## config.mk

```make
export PLATFORM = asap7
export DESIGN_NAME = md_sequencer
export DESIGN_NICKNAME = d
export VERILOG_FILES = /design/src/rtl/md_pkg.sv /design/src/rtl/md_sequencer_step.sv /design/src/rtl/md_sequencer.sv
export SDC_FILE = /design/constraint.sdc
export NUM_CORES = 1
export LEC_CHECK = 0
export ABC_AREA = 1
export CORE_UTILIZATION = 50
export CORNER = BC
export DETAILED_ROUTE_END_ITERATION = 8
export DONT_BUFFER_PORTS = 1
export PLACE_DENSITY = 0.72
export SYNTH_ARGS = -nofsm -noshare
export SYNTH_HDL_FRONTEND = slang
export SYNTH_SLANG_ARGS = --single-unit
```

## constraint.sdc

```tcl
# times in ps, capacitances in fF
create_clock -name clk -period 357 [get_ports clk]
set_input_delay 35.7 -clock clk [delete_from_list [all_inputs] [get_ports clk]]
set_output_delay 35.7 -clock clk [all_outputs]
set_load 2 [all_outputs]
```

## src/rtl/md_pkg.sv

```systemverilog
// Shared types for the multiply/divide sequencer.
// Optional build macro: MD_EARLY_OUT_EN (multiply early termination).
package md_pkg;

  typedef enum logic [1:0] {
    MD_MULT  = 2'b00,
    MD_MULTU = 2'b01,
    MD_DIV   = 2'b10,
    MD_DIVU  = 2'b11
  } md_op_t;

  typedef enum logic [1:0] {
    MD_IDLE  = 2'b00,
    MD_RUN   = 2'b01,
    MD_FIXUP = 2'b10
  } md_state_t;

  localparam int unsigned MD_ITERS = 32;

  function automatic logic md_is_div(input md_op_t op);
    return (op == MD_DIV) || (op == MD_DIVU);
  endfunction

  function automatic logic md_is_signed(input md_op_t op);
    return (op == MD_MULT) || (op == MD_DIV);
  endfunction

endpackage

```

## src/rtl/md_sequencer_step.sv

```systemverilog
// Single combinational iteration of the multiply/divide datapath.
// Multiply: acc = {partial_hi, product_lo_bits}; ctl_bit is the current
// multiplier LSB, opnd the multiplicand; add then shift right.
// Divide (restoring): acc = {remainder, quotient}; ctl_bit is the next
// dividend bit (MSB first), opnd the divisor.
module md_step #(
  parameter int unsigned W = 32
) (
  input  logic           is_div,
  input  logic [2*W-1:0] acc_in,
  input  logic [W-1:0]   opnd,
  input  logic           ctl_bit,
  output logic [2*W-1:0] acc_out
);

  logic [W:0] mul_addend;
  logic [W:0] mul_sum;
  logic [W:0] rem_shift;
  logic [W:0] rem_diff;

  // One shift-add or restoring-subtract step
  always_comb begin
    mul_addend = ctl_bit ? {1'b0, opnd} : '0;
    mul_sum    = {1'b0, acc_in[2*W-1:W]} + mul_addend;
    rem_shift  = {acc_in[2*W-1:W], ctl_bit};
    rem_diff   = rem_shift - {1'b0, opnd};
    acc_out    = {mul_sum, acc_in[W-1:1]};
    if (is_div) begin
      if (rem_shift >= {1'b0, opnd}) begin
        acc_out = {rem_diff[W-1:0], acc_in[W-2:0], 1'b1};
      end else begin
        acc_out = {rem_shift[W-1:0], acc_in[W-2:0], 1'b0};
      end
    end
  end

endmodule

```

## src/rtl/md_sequencer.sv

```systemverilog
// Multi-cycle multiply/divide controller owning the HI/LO pair.
// Optional build macro: MD_EARLY_OUT_EN -- multiply RUN ends as soon as the
// remaining multiplier bits are zero; the product is realigned in FIXUP.
module md_sequencer
  import md_pkg::*;
#(
  parameter int unsigned W     = 32,
  parameter int unsigned ITERS = MD_ITERS
) (
  input  logic         clk,
  input  logic         rst,
  input  logic         start_EX,
  input  logic [1:0]   op_EX,
  input  logic [W-1:0] a_EX,
  input  logic [W-1:0] b_EX,
  input  logic         rd_hilo_EX,
  input  logic         wr_hi_EX,
  input  logic         wr_lo_EX,
  input  logic [W-1:0] wdata_EX,
  output logic [W-1:0] hi,
  output logic [W-1:0] lo,
  output logic         busy,
  output logic         stall_FETCH,
  output logic         done,
  output logic         div_zero
);

  localparam int unsigned CW = $clog2(ITERS + 1);

  md_state_t      state, state_nxt;
  md_op_t         op_in, op_q;
  logic [W-1:0]   op_a, op_b;
  logic [2*W-1:0] acc, acc_step, prod_aligned, prod;
  logic [CW-1:0]  count;
  logic           neg_q, neg_r, b_zero;
  logic           in_signed, in_div, is_div_q, run_last;
  logic [W-1:0]   abs_a, abs_b, step_opnd, fix_hi, fix_lo;
  logic           step_bit;
`ifdef MD_EARLY_OUT_EN
  logic [CW-1:0]  shamt;
`endif

  assign op_in    = md_op_t'(op_EX);
  assign is_div_q = md_is_div(op_q);

  md_step #(.W(W)) u_step (
    .is_div  (is_div_q),
    .acc_in  (acc),
    .opnd    (step_opnd),
    .ctl_bit (step_bit),
    .acc_out (acc_step)
  );

  // Operand conditioning at start, step operand selection and termination
  always_comb begin
    in_signed = md_is_signed(op_in);
    in_div    = md_is_div(op_in);
    abs_a     = (in_signed && a_EX[W-1]) ? (~a_EX + 1'b1) : a_EX;
    abs_b     = (in_signed && b_EX[W-1]) ? (~b_EX + 1'b1) : b_EX;
    step_opnd = is_div_q ? op_b : op_a;
    step_bit  = is_div_q ? op_a[W-1] : op_b[0];
`ifdef MD_EARLY_OUT_EN
    run_last  = (count == CW'(ITERS - 1)) || (!is_div_q && (op_b == '0));
`else
    run_last  = (count == CW'(ITERS - 1));
`endif
  end

  // Sign fixup and HI/LO result selection
  always_comb begin
`ifdef MD_EARLY_OUT_EN
    // Early exit leaves the product scaled by 2^(ITERS-count); undo it here.
    shamt        = CW'(ITERS) - count;
    prod_aligned = acc >> shamt;
`else
    prod_aligned = acc;
`endif
    prod   = neg_q ? (~prod_aligned + 1'b1) : prod_aligned;
    fix_hi = prod[2*W-1:W];
    fix_lo = prod[W-1:0];
    if (b_zero) begin
      fix_hi = neg_r ? (~op_a + 1'b1) : op_a;
      fix_lo = '1;
    end else if (is_div_q) begin
      fix_lo = neg_q ? (~acc[W-1:0] + 1'b1) : acc[W-1:0];
      fix_hi = neg_r ? (~acc[2*W-1:W] + 1'b1) : acc[2*W-1:W];
    end
  end

  // Next-state logic and status outputs
  always_comb begin
    state_nxt   = state;
    busy        = (state != MD_IDLE);
    stall_FETCH = busy & (start_EX | rd_hilo_EX | wr_hi_EX | wr_lo_EX);
    case (state)
      MD_IDLE: begin
        if (start_EX) begin
          state_nxt = (in_div && (b_EX == '0)) ? MD_FIXUP : MD_RUN;
        end
      end
      MD_RUN: begin
        if (run_last) state_nxt = MD_FIXUP;
      end
      MD_FIXUP: state_nxt = MD_IDLE;
      default:  state_nxt = MD_IDLE;
    endcase
  end

  // State register
  always_ff @(posedge clk or negedge rst) begin
    if (!rst) state <= MD_IDLE;
    else      state <= state_nxt;
  end

  // Datapath registers, HI/LO and completion pulses
  always_ff @(posedge clk or negedge rst) begin
    if (!rst) begin
      op_q     <= MD_MULT;
      op_a     <= '0;
      op_b     <= '0;
      acc      <= '0;
      count    <= '0;
      neg_q    <= 1'b0;
      neg_r    <= 1'b0;
      b_zero   <= 1'b0;
      hi       <= '0;
      lo       <= '0;
      done     <= 1'b0;
      div_zero <= 1'b0;
    end else begin
      done     <= 1'b0;
      div_zero <= 1'b0;
      case (state)
        MD_IDLE: begin
          if (wr_hi_EX) hi <= wdata_EX;
          if (wr_lo_EX) lo <= wdata_EX;
          if (start_EX) begin
            op_q   <= op_in;
            op_a   <= abs_a;
            op_b   <= abs_b;
            neg_q  <= in_signed & (a_EX[W-1] ^ b_EX[W-1]);
            neg_r  <= (op_in == MD_DIV) & a_EX[W-1];
            b_zero <= in_div & (b_EX == '0);
            acc    <= '0;
            count  <= '0;
          end
        end
        MD_RUN: begin
          acc   <= acc_step;
          count <= count + 1'b1;
          if (is_div_q) op_a <= op_a << 1;
          else          op_b <= op_b >> 1;
        end
        MD_FIXUP: begin
          hi       <= fix_hi;
          lo       <= fix_lo;
          done     <= 1'b1;
          div_zero <= b_zero;
        end
        default: ;
      endcase
    end
  end

endmodule
```

==> run metrics, run 1 <==
status complete, no violations; Mapped Area 376 sq um; placed cell area 404 sq um; setup ws final 0.640 ps; fraction of registers with async set/reset 1.00; Slowest-stage cell, CP DFFASRHQNx1; CTS tree done; area delta synth->final 13.0%; ant diodes 0; ys flop type DFFASRHQNx1; via count 32,052; row count 101; Gate Count Post-Synth 3,348; dominant cells by area after synthesis DFFASRHQNx1 (21%), OAI21x1 (12%), NAND2x1 (9.7%), NOR2x1 (9.6%), AOI21x1 (7.1%); leakage power 0.247 uW; M2 Wirelength 3540 um; Tcrit/Tclk final 0.998; kind of start point of the critical path register; sequential area share after synthesis 0.208; # port buffers 0; Slew @ Worst Pin 293 ps; top-area cell type share of the netlist area 0.208; power consumption 13,400 uW; initial core utilization 0.504; RSZ-0062 raised after global routing true; CP cell instances BUFx6f -> BUFx6f -> NOR2x1 -> NOR2x1 -> XOR2x2 -> NAND2x2 -> NOR2x1 -> BUFx3 -> AOI21x1 -> OAI21x1 -> AOI21x1 -> NAND2x2 -> BUFx3 -> BUFx16f -> OAI21x1 -> AOI21x1 -> OAI21x1 -> NAND2x1; routability cong. 0.663; Sink Count 206; Slowest Stage Delay on Critical Path 42 ps; Final Util 0.569; critical path fanouts, max 23; top-count cell post-synth INVx1; core region area 747 sq um; family with the most delay on the worst path simple AND/OR/NAND/NOR gates; clock tree buffer depth 3; drt first pass iters 5; CTS Buf Count 14; share of cells above drive strength 1 0.249; crit path kind register to register; top cells by count, synth INVx1 (463), NAND2x1 (415), NOR2x1 (411), OAI21x1 (377), AO21x1 (281); DRC viols 0; # Max-Cap Violations 0; routed length on M4 1810 um; layout net count 3,954; clk slew on worst S/H paths 15 ps; yosys warns 1; root buffer cell BUFx8; max_slew headroom 0.0849; vias in the first global route 27,620; Clock Skew 9.19 ps; H-tree depth 1; crit end category register; Clock Latency Late Sink 69 ps; die height 29.4 um; Fin Hold WS 1.59 ps; final wirelength 11,300 um; post-route cell area 425 sq um; DRT antenna net count 0; area leader, netlist DFFASRHQNx1; M3 wire length 5570 um; GRT overflow 0; syn_area_per_cell 0.112 sq um; global-route wire length before repair 16,300 um; Die ar. 866 sq um; WP data arrival 407 ps; DP Worst Slack 10.1 ps; Slew Limit Fails 0; initial DRC count 649; DR vias/cell 7.80; Final Hold Fails 0; final setup violation count 0; min Tclk post-route 356 ps; crit path buf inv count 5; Fmax 2810 MHz; PD cells 31,500 nW/um^2; WL per Instance 2.75 um; post-synthesis register bit count 206; Worst VDD drop 16.9 mV; global-route usage over all layers 0.153; largest net degree at the start of global routing 114; synth unique cells 46; # IOs 172; hpwl dp 9120 um; CP required 407 ps; Chip Width 29.4 um; min-delay worst type input port to register
[per-stage QoR]
step / cells / setup TNS (ps)
3_3_place_gp: 3899 / 0
5_1_grt: 4108 / -9.99
2_1_floorplan: 3553 / 0
3_5_place_dp: 3899 / 0
4_1_cts: 4089 / 0
6_report: 4108 / 0
[timing repair]
item,CTS,global route
endpoints found under the setup margin,0,32
gates resized for setup,0,24
endpoints found under the hold margin,217,1
setup buffers,0,17
hold buffers,167,1
[kinds of logic after synthesis]
family / count (synthesis) / share of synthesized area
other cells: 1 / 0.000116
flops: 206 / 0.208
buf+inv: 651 / 0.0950
simple gates: 1262 / 0.317
xor+xnor: 139 / 0.0593
fa+ha+maj: 7 / 0.00283
compound gates: 1082 / 0.318
[flip-flops by register name (all words and copies together), names as in the netlist]
register  count
op_q          1
acc          64
neg_q         1
hi           32
done          1
state         2
div_zero      1
op_b         32
op_a         32
lo           32
count         6
b_zero        1
neg_r         1
[tightest hold or removal path: stages]
cell and delay, ps:
BUFx2 11, XOR2x2 16, AO21x1 13, OAI21x1 5
[final timing paths]
kind                       startpoint        to  slack [ps]  cells after the start
hold reg to reg                lo[28]    lo[28]          38                      1
setup reg to reg              op_q[1]   acc[53]         0.6                     18
min in group asynchronous         rst    lo[18]          13                      5
max in group asynchronous         rst  op_b[30]         212                      6
setup / recovery              op_q[1]   acc[53]         0.6                     18
hold / removal                b_EX[5]   op_b[5]           2                      4
[layout make-up]
| cell class | count | area [sq um] |
|---|---|---|
| well taps | 253 | 7.38 |
| fillers | 4061 | 322 |
| inverters | 472 | 20.9 |
| flip-flops and latches | 206 | 78.1 |
| repair buffers | 458 | 41.2 |
| clock inverters | 5 | 0.729 |
| multi-input cells | 2490 | 263 |
| clock buffers | 18 | 4.69 |
| tie cells | 206 | 9.01 |
[cell usage in the layout (no fill, tap or decap), drive strengths merged, types with 29 or more instances in the layout]
master / instances
INV: 476
BUF: 476
NAND2: 429
NOR2: 429
OAI21: 377
AO21: 281
AOI21: 228
DFFASRHQN: 206
TIEHI: 206
AND2: 156
XOR2: 124
AND3: 99
OA21: 90
NAND3: 43
NOR3: 37
AO221: 36
AND4: 29
[metal layers]
layer,vias to the layer above,track usage,share of wire
M1,11704,-,-
M2,17417,0.348,0.31
M3,2679,0.320,0.49
M4,240,0.0470,0.16
M5,12,0.0276,0.033
M6,0,0,0.00080
M7,-,0,0
[power by group]
group          leakage [uW]  internal (uW)  total (uW)  switching [uW]
Clock               0.00502            375         733             358
Sequential           0.0229           1320        1790             469
Combinational         0.219           4380       10800            6470
Total                 0.247           6080       13400            7290
(Power assumes the default switching activity.)
==> run 2: changes to the inputs <==
--- a/config.mk
+++ b/config.mk
@@ -5,7 +5,7 @@
 export SDC_FILE = /design/constraint.sdc
 export NUM_CORES = 1
 export LEC_CHECK = 0
-export ABC_AREA = 1
+export ABC_AREA = 0
 export CORE_UTILIZATION = 50
 export CORNER = BC
 export DETAILED_ROUTE_END_ITERATION = 8
==> run 2 against run 1 <==
The flow now finishes with violations (setup timing); clock skew is 2.7 ps lower; utilization up 0.52 points; global-route usage fell by 0.81 points; die area fell by 16%; clock-buffer cell count fell by 2; via count fell by 17%; flip-flop and latch count is the same; register-to-register slack lost 21 ps; sequential power is 9% higher; final area is 16% lower; sequential share of layout area grew 3.6 points; critical path depth is 2 lower.
==> run metrics, run 2 <==
syn_area_per_cell 0.125 sq um (+11%); DR vias/cell 8.56 (+9.7%); PD cells 34,200 nW/um^2 (+8.6%); CP required 405 ps (-2 ps); root buffer cell BUFx8; Largest register FFs 64 (unchanged); most common cell after layout, fill and taps aside AO21x1; top-area cell type share of the netlist area 0.251 (+0.0438); most frequent cells in the layout AO21x1 (296), BUFx3 (273), XNOR2x2 (228); DRT antenna net count 0 (unchanged); Slew @ Worst Pin 202 ps (-90.9 ps); ys flop type DFFASRHQNx1; Fmax 2650 MHz (-5.6%); initial DRC count 882 (+36%); synth unique cells 43 (-6.5%); crit end category register; leakage power 0.221 uW (-11%); die height 26.9 um (-8.5%); via count 26,755 (-17%); Chip Width 26.9 um (-8.5%); row count 92 (-8.9%); WP data arrival 426 ps (+19 ps); CTS Buf Count 14 (unchanged); Sink Count 206 (unchanged); # port buffers 0 (unchanged); hpwl dp 7110 um (-22%); layout net count 3,041 (-23%); RSZ-0062 raised after global routing true; Gate Count Post-Synth 2,491 (-26%); DRC viols 0 (unchanged); area leader, netlist DFFASRHQNx1; drt first pass iters 4 (-1); status finished, violations left; violated checks setup timing; power consumption 12,100 uW (-9.2%); top cells by count, synth AO21x1 (299), XNOR2x2 (228), DFFASRHQNx1 (206), BUFx2 (196), INVx1 (192); Final Hold Fails 0 (unchanged); clk slew on worst S/H paths 13 ps (-2 ps); final wirelength 9110 um (-19%); final setup violation count 33 (+33); complex-gate fraction of the synthesized area 0.299 (-0.0189); critical path fanouts, max 5 (-78%); placed cell area 336 sq um (-17%); post-route cell area 355 sq um (-16%); core region area 618 sq um (-17%); setup ws final -20.5 ps (-21.2 ps); largest family of logic cells by synthesized area compound AO/OA/AOI/OAI gates; Slowest Stage Delay on Critical Path 50 ps (+8 ps); # IOs 172 (unchanged); hold path start a_EX[21]; Clock Latency Late Sink 65 ps (-4 ps); crit path kind register to register; fraction of registers with async set/reset 1.00 (unchanged); XOR/XNOR share of the synthesized area 0.138 (+0.0791); clock tree buffer depth 3 (unchanged); Worst VDD drop 8.84 mV (-48%); final setup TNS -453 ps (-453 ps); # Max-Cap Violations 0 (unchanged); top-count cell post-synth AO21x1; max_slew headroom 0.369 (+0.284); post-synthesis register bit count 206 (unchanged); initial core utilization 0.502 (-0.00154); CP cell instances BUFx6f -> NAND2x2 -> OA21x2 -> NAND2x2 -> FAx1 -> BUFx3 -> NOR2x1 -> OA22x2 -> OR5x1 -> AO221x2 -> AOI21x1 -> AOI221x1 -> OA21x2 -> XNOR2x2 -> AND2x2 -> OR3x1; kind of start point of the critical path register; Fin Hold WS 2.49 ps (+0.902 ps); Slowest-stage cell, CP DFFASRHQNx1; largest net degree at the start of global routing 207 (+82%); Hold Path Depth 3 (-1); Min-Delay Endpoint op_a[21]; simple-gate portion of the synthesized area 0.221 (-0.0961); Slew Limit Fails 0 (unchanged); Tcrit/Tclk final 1.06 (+0.0594); vias in the first global route 23,281 (-16%); H-tree depth 1 (unchanged); Reg2Reg Launch Point op_q[1]; WL per Instance 2.91 um (+5.9%); ant diodes 0 (unchanged); yosys warns 1 (unchanged); worst r2r path cells 16 (-2); CTS tree done; min Tclk post-route 378 ps (+21.2 ps); crit path buf inv count 2 (-3); area delta synth->final 14.4%; routability cong. 0.664 (+0.23%); global-route wire length before repair 13,300 um (-18%); worst reg2reg endpoint acc[61]; share of cells above drive strength 1 0.437 (+0.187); min-delay worst type input port to register; Largest Register acc; dominant cells by area after synthesis DFFASRHQNx1 (25%), XNOR2x2 (12%), AO21x1 (8.4%), BUFx2 (4.6%), OA211x2 (4.5%); Adder-Cell Fraction of Synth Area 0.0153 (+0.0124); Mapped Area 311 sq um (-17%); Clock Skew 6.52 ps (-2.67 ps); global-route usage over all layers 0.145 (-0.00807); GRT overflow 0 (unchanged); Die ar. 725 sq um (-16%); family with the most delay on the worst path compound AO/OA/AOI/OAI gates; r2r setup slk -21 ps (-21 ps); sequential area share after synthesis 0.251 (+0.0438)
-- run 2: worst max-delay path by stage --
stage                       start       to  slack (ps)  cells past startpoint
after floorplan           op_q[1]  acc[57]         -56                     19
after global placement    op_q[1]  acc[58]         -14                     14
after detailed placement  op_q[1]  acc[61]         -17                     16
after CTS                 op_q[1]  acc[61]         -17                     16
after global routing      op_q[1]  acc[61]         -26                     16
final                     op_q[1]  acc[61]         -21                     16
-- run 2: cell families after synthesis --
kind of cell / Yosys count
XOR/XNOR: 268
buffers and inverters: 394
adder cells (fa/ha/maj): 35
AND/OR/NAND/NOR: 758
flip-flops: 206
other: 1
AO/OA/AOI/OAI: 829
-- run 2: tightest hold or removal path: cells and delay by family --
kind | cells | cell delay (ps)
AOI/OAI and AO/OA | 1 | 20
buffers and inverters | 1 | 6
xor gates and xnor gates | 1 | 15
-- run 2: where the power goes --
group,total (uW),switching (uW),internal (uW)
Clock,731,352,379
Sequential,1960,495,1460
Combinational,9450,4350,5100
Total,12100,5200,6940
-- run 2: cell type report --
class                   count  area (sq um)
clock buffers              16          4.61
clock inverters             8         0.919
fillers                  3148           263
inverters                 193          8.51
multi-input cells        1890           211
flip-flops and latches    206          78.1
well taps                 184          5.37
tie cells                 206          9.01
repair buffers            424          38.0
-- run 2: what timing repair did --
item                                   4_1_cts  5_1_grt
hold buffers                               116        2
setup buffers                               19        6
endpoints found under the hold margin      305       45
pin swaps                                   17       14
cloned                                       5        0
setup endpoints to repair                   35       35
-- run 2: per-layer routing --
layer	global-route usage	wire, um
M7	0.00115	8
M6	0.00468	17
M5	0.0380	388
M3	0.290	4360
M2	0.335	2940
M4	0.0402	1390
-- run 2: per-stage QoR --
step	instances	worst slack (ps)	util
after floorplan	2696	-56.2	-
after global placement	2953	-14.0	0.543
after detailed placement	2953	-16.9	0.543
after CTS	3117	-16.7	0.571
after global routing	3127	-26.3	0.575
final	3127	-20.5	0.575
==> run 3: changes to the inputs <==
--- a/config.mk
+++ b/config.mk
@@ -11,6 +11,7 @@
 export DETAILED_ROUTE_END_ITERATION = 8
 export DONT_BUFFER_PORTS = 1
 export PLACE_DENSITY = 0.72
+export SKIP_LAST_GASP = 1
 export SYNTH_ARGS = -nofsm -noshare
 export SYNTH_HDL_FRONTEND = slang
 export SYNTH_SLANG_ARGS = --single-unit
==> run 3 against run 2 <==
Combinational power is essentially flat; highest routed layer unchanged; total power fell by 0.13%; the flow still finishes with violations (setup timing); final area hardly changed.
==> run metrics, run 3 (synthesis gave the netlist of run 2 again) <==
Die ar. 725 sq um (unchanged); CTS Buf Count 14 (unchanged); initial DRC count 805 (-8.7%); hold path start a_EX[21]; status finished, violations left; DRT antenna net count 0 (unchanged); Clock Latency Late Sink 67 ps (+2 ps); core region area 618 sq um (unchanged); critical path fanouts, max 12 (+7); WL per Instance 2.91 um (about the same); initial core utilization 0.502 (unchanged); most frequent cells in the layout AO21x1 (296), BUFx3 (273), XNOR2x2 (228); min-delay worst type input port to register; GRT overflow 0 (unchanged); Clock Skew 7.15 ps (+0.631 ps); WP data arrival 426 ps (about the same); power consumption 12,100 uW (-0.13%); Chip Width 26.9 um (unchanged); crit path kind register to register; Hold Path Depth 3 (unchanged); kind of start point of the critical path register; setup ws final -20.8 ps (-0.278 ps); worst reg2reg endpoint acc[59]; root buffer cell BUFx8; # IOs 172 (unchanged); vias in the first global route 23,285 (+0.017%); # port buffers 0 (unchanged); final setup violation count 33 (unchanged); Fmax 2650 MHz (about the same); layout net count 3,041 (unchanged); via count 26,831 (+0.28%); global-route wire length before repair 13,300 um (unchanged); die height 26.9 um (unchanged); PD cells 34,100 nW/um^2 (about the same); global-route usage over all layers 0.145 (unchanged); final wirelength 9110 um (about the same); post-route cell area 355 sq um (about the same); RSZ-0062 raised after global routing true; worst r2r path cells 14 (-2); area delta synth->final 14.3% (about the same); row count 92 (unchanged); hpwl dp 7110 um (unchanged); Largest register FFs 64 (unchanged); Final Hold Fails 0 (unchanged); clock tree buffer depth 3 (unchanged); crit end category register; CP required 405 ps (about the same); clk slew on worst S/H paths 13 ps (about the same); drt first pass iters 6 (+2); min Tclk post-route 378 ps (+0.277 ps); ant diodes 0 (unchanged); Reg2Reg Launch Point op_q[1]; share of cells above drive strength 1 0.437 (unchanged); DRC viols 0 (unchanged); CTS tree done; Sink Count 206 (unchanged); largest net degree at the start of global routing 207 (unchanged); max_slew headroom 0.296 (-0.0727); # Max-Cap Violations 0 (unchanged); Slew Limit Fails 0 (unchanged); violated checks setup timing; Slew @ Worst Pin 225 ps (+23.3 ps); Worst VDD drop 8.79 mV (-0.50%); routability cong. 0.664 (unchanged); most common cell after layout, fill and taps aside AO21x1; Fin Hold WS 2.11 ps (-0.387 ps); placed cell area 336 sq um (unchanged); H-tree depth 1 (unchanged); Min-Delay Endpoint op_a[21]; Largest Register acc; leakage power 0.221 uW (about the same); Tcrit/Tclk final 1.06 (about the same); r2r setup slk -21 ps (about the same); DR vias/cell 8.58 (+0.28%)
run 3: changes by cell type in the layout (fill, tap and decap cells not counted):
cell    change
AND2x2      +1
BUFx2       +1
BUFx6f      -1
AND2x4      -1
run 3: cell type report:
type,instances,area [sq um]
clock buffers,16,4.61
tie cells,206,9.01
inverters,193,8.51
fillers,3149,263
multi-input cells,1890,211
flip-flops and latches,206,78.1
repair buffers,424,37.9
well taps,184,5.37
clock inverters,8,0.919
run 3: where the power goes:
part | internal, uW | switching, uW | total [uW] | leakage, uW
combinational | 5090 | 4340 | 9440 | 0.192
clock | 379 | 354 | 732 | 0.00518
sequential | 1460 | 494 | 1960 | 0.0238
total | 6930 | 5190 | 12100 | 0.221
run 3: critical path: stages (launching register included):
cell and delay (ps):
DFFASRHQNx1 50, BUFx3 24, BUFx12f 16, AND2x4 18, AOI21x1 14, XNOR2x2 29
OR2x2 18, OR5x1 41, OR3x1 25, OA221x2 32, NAND2x2 16, BUFx6f 17
OA21x2 16, OA211x2 19, AO221x1 14
run 3: stage by stage:
stage / util / setup TNS [ps] / instances / worst slack, ps
global placement: 0.543 / -162 / 2953 / -14.0
finish: 0.574 / -484 / 3127 / -20.8
CTS: 0.571 / -244 / 3117 / -16.7
floorplan: - / -711 / 2696 / -56.2
detailed placement: 0.543 / -291 / 2953 / -16.9
global route: 0.574 / -554 / 3127 / -26.3
run 3: what timing repair did:
action                                  CTS  global route
endpoints found under the setup margin   35            35
pin swaps                                16            13
gates cloned                              5             0
endpoints found under the hold margin   305            45
hold buffers                            116             2
setup buffers                            19             6
run 3: worst max-delay path by stage:
stage / from / to / depth (start not counted)
final: op_q[1] / acc[59] / 14
after detailed placement: op_q[1] / acc[61] / 16
after global routing: op_q[1] / acc[61] / 16
after floorplan: op_q[1] / acc[57] / 19
after global placement: op_q[1] / acc[58] / 14
after CTS: op_q[1] / acc[61] / 16
run 3: routing by layer:
layer	up-vias	track usage	routed length, um
M7	-	0.00115	8
M6	4	0.00468	12
M5	10	0.0380	386
M4	260	0.0402	1370
M3	2439	0.290	4370
M2	14642	0.335	2960
M1	9476	-	-
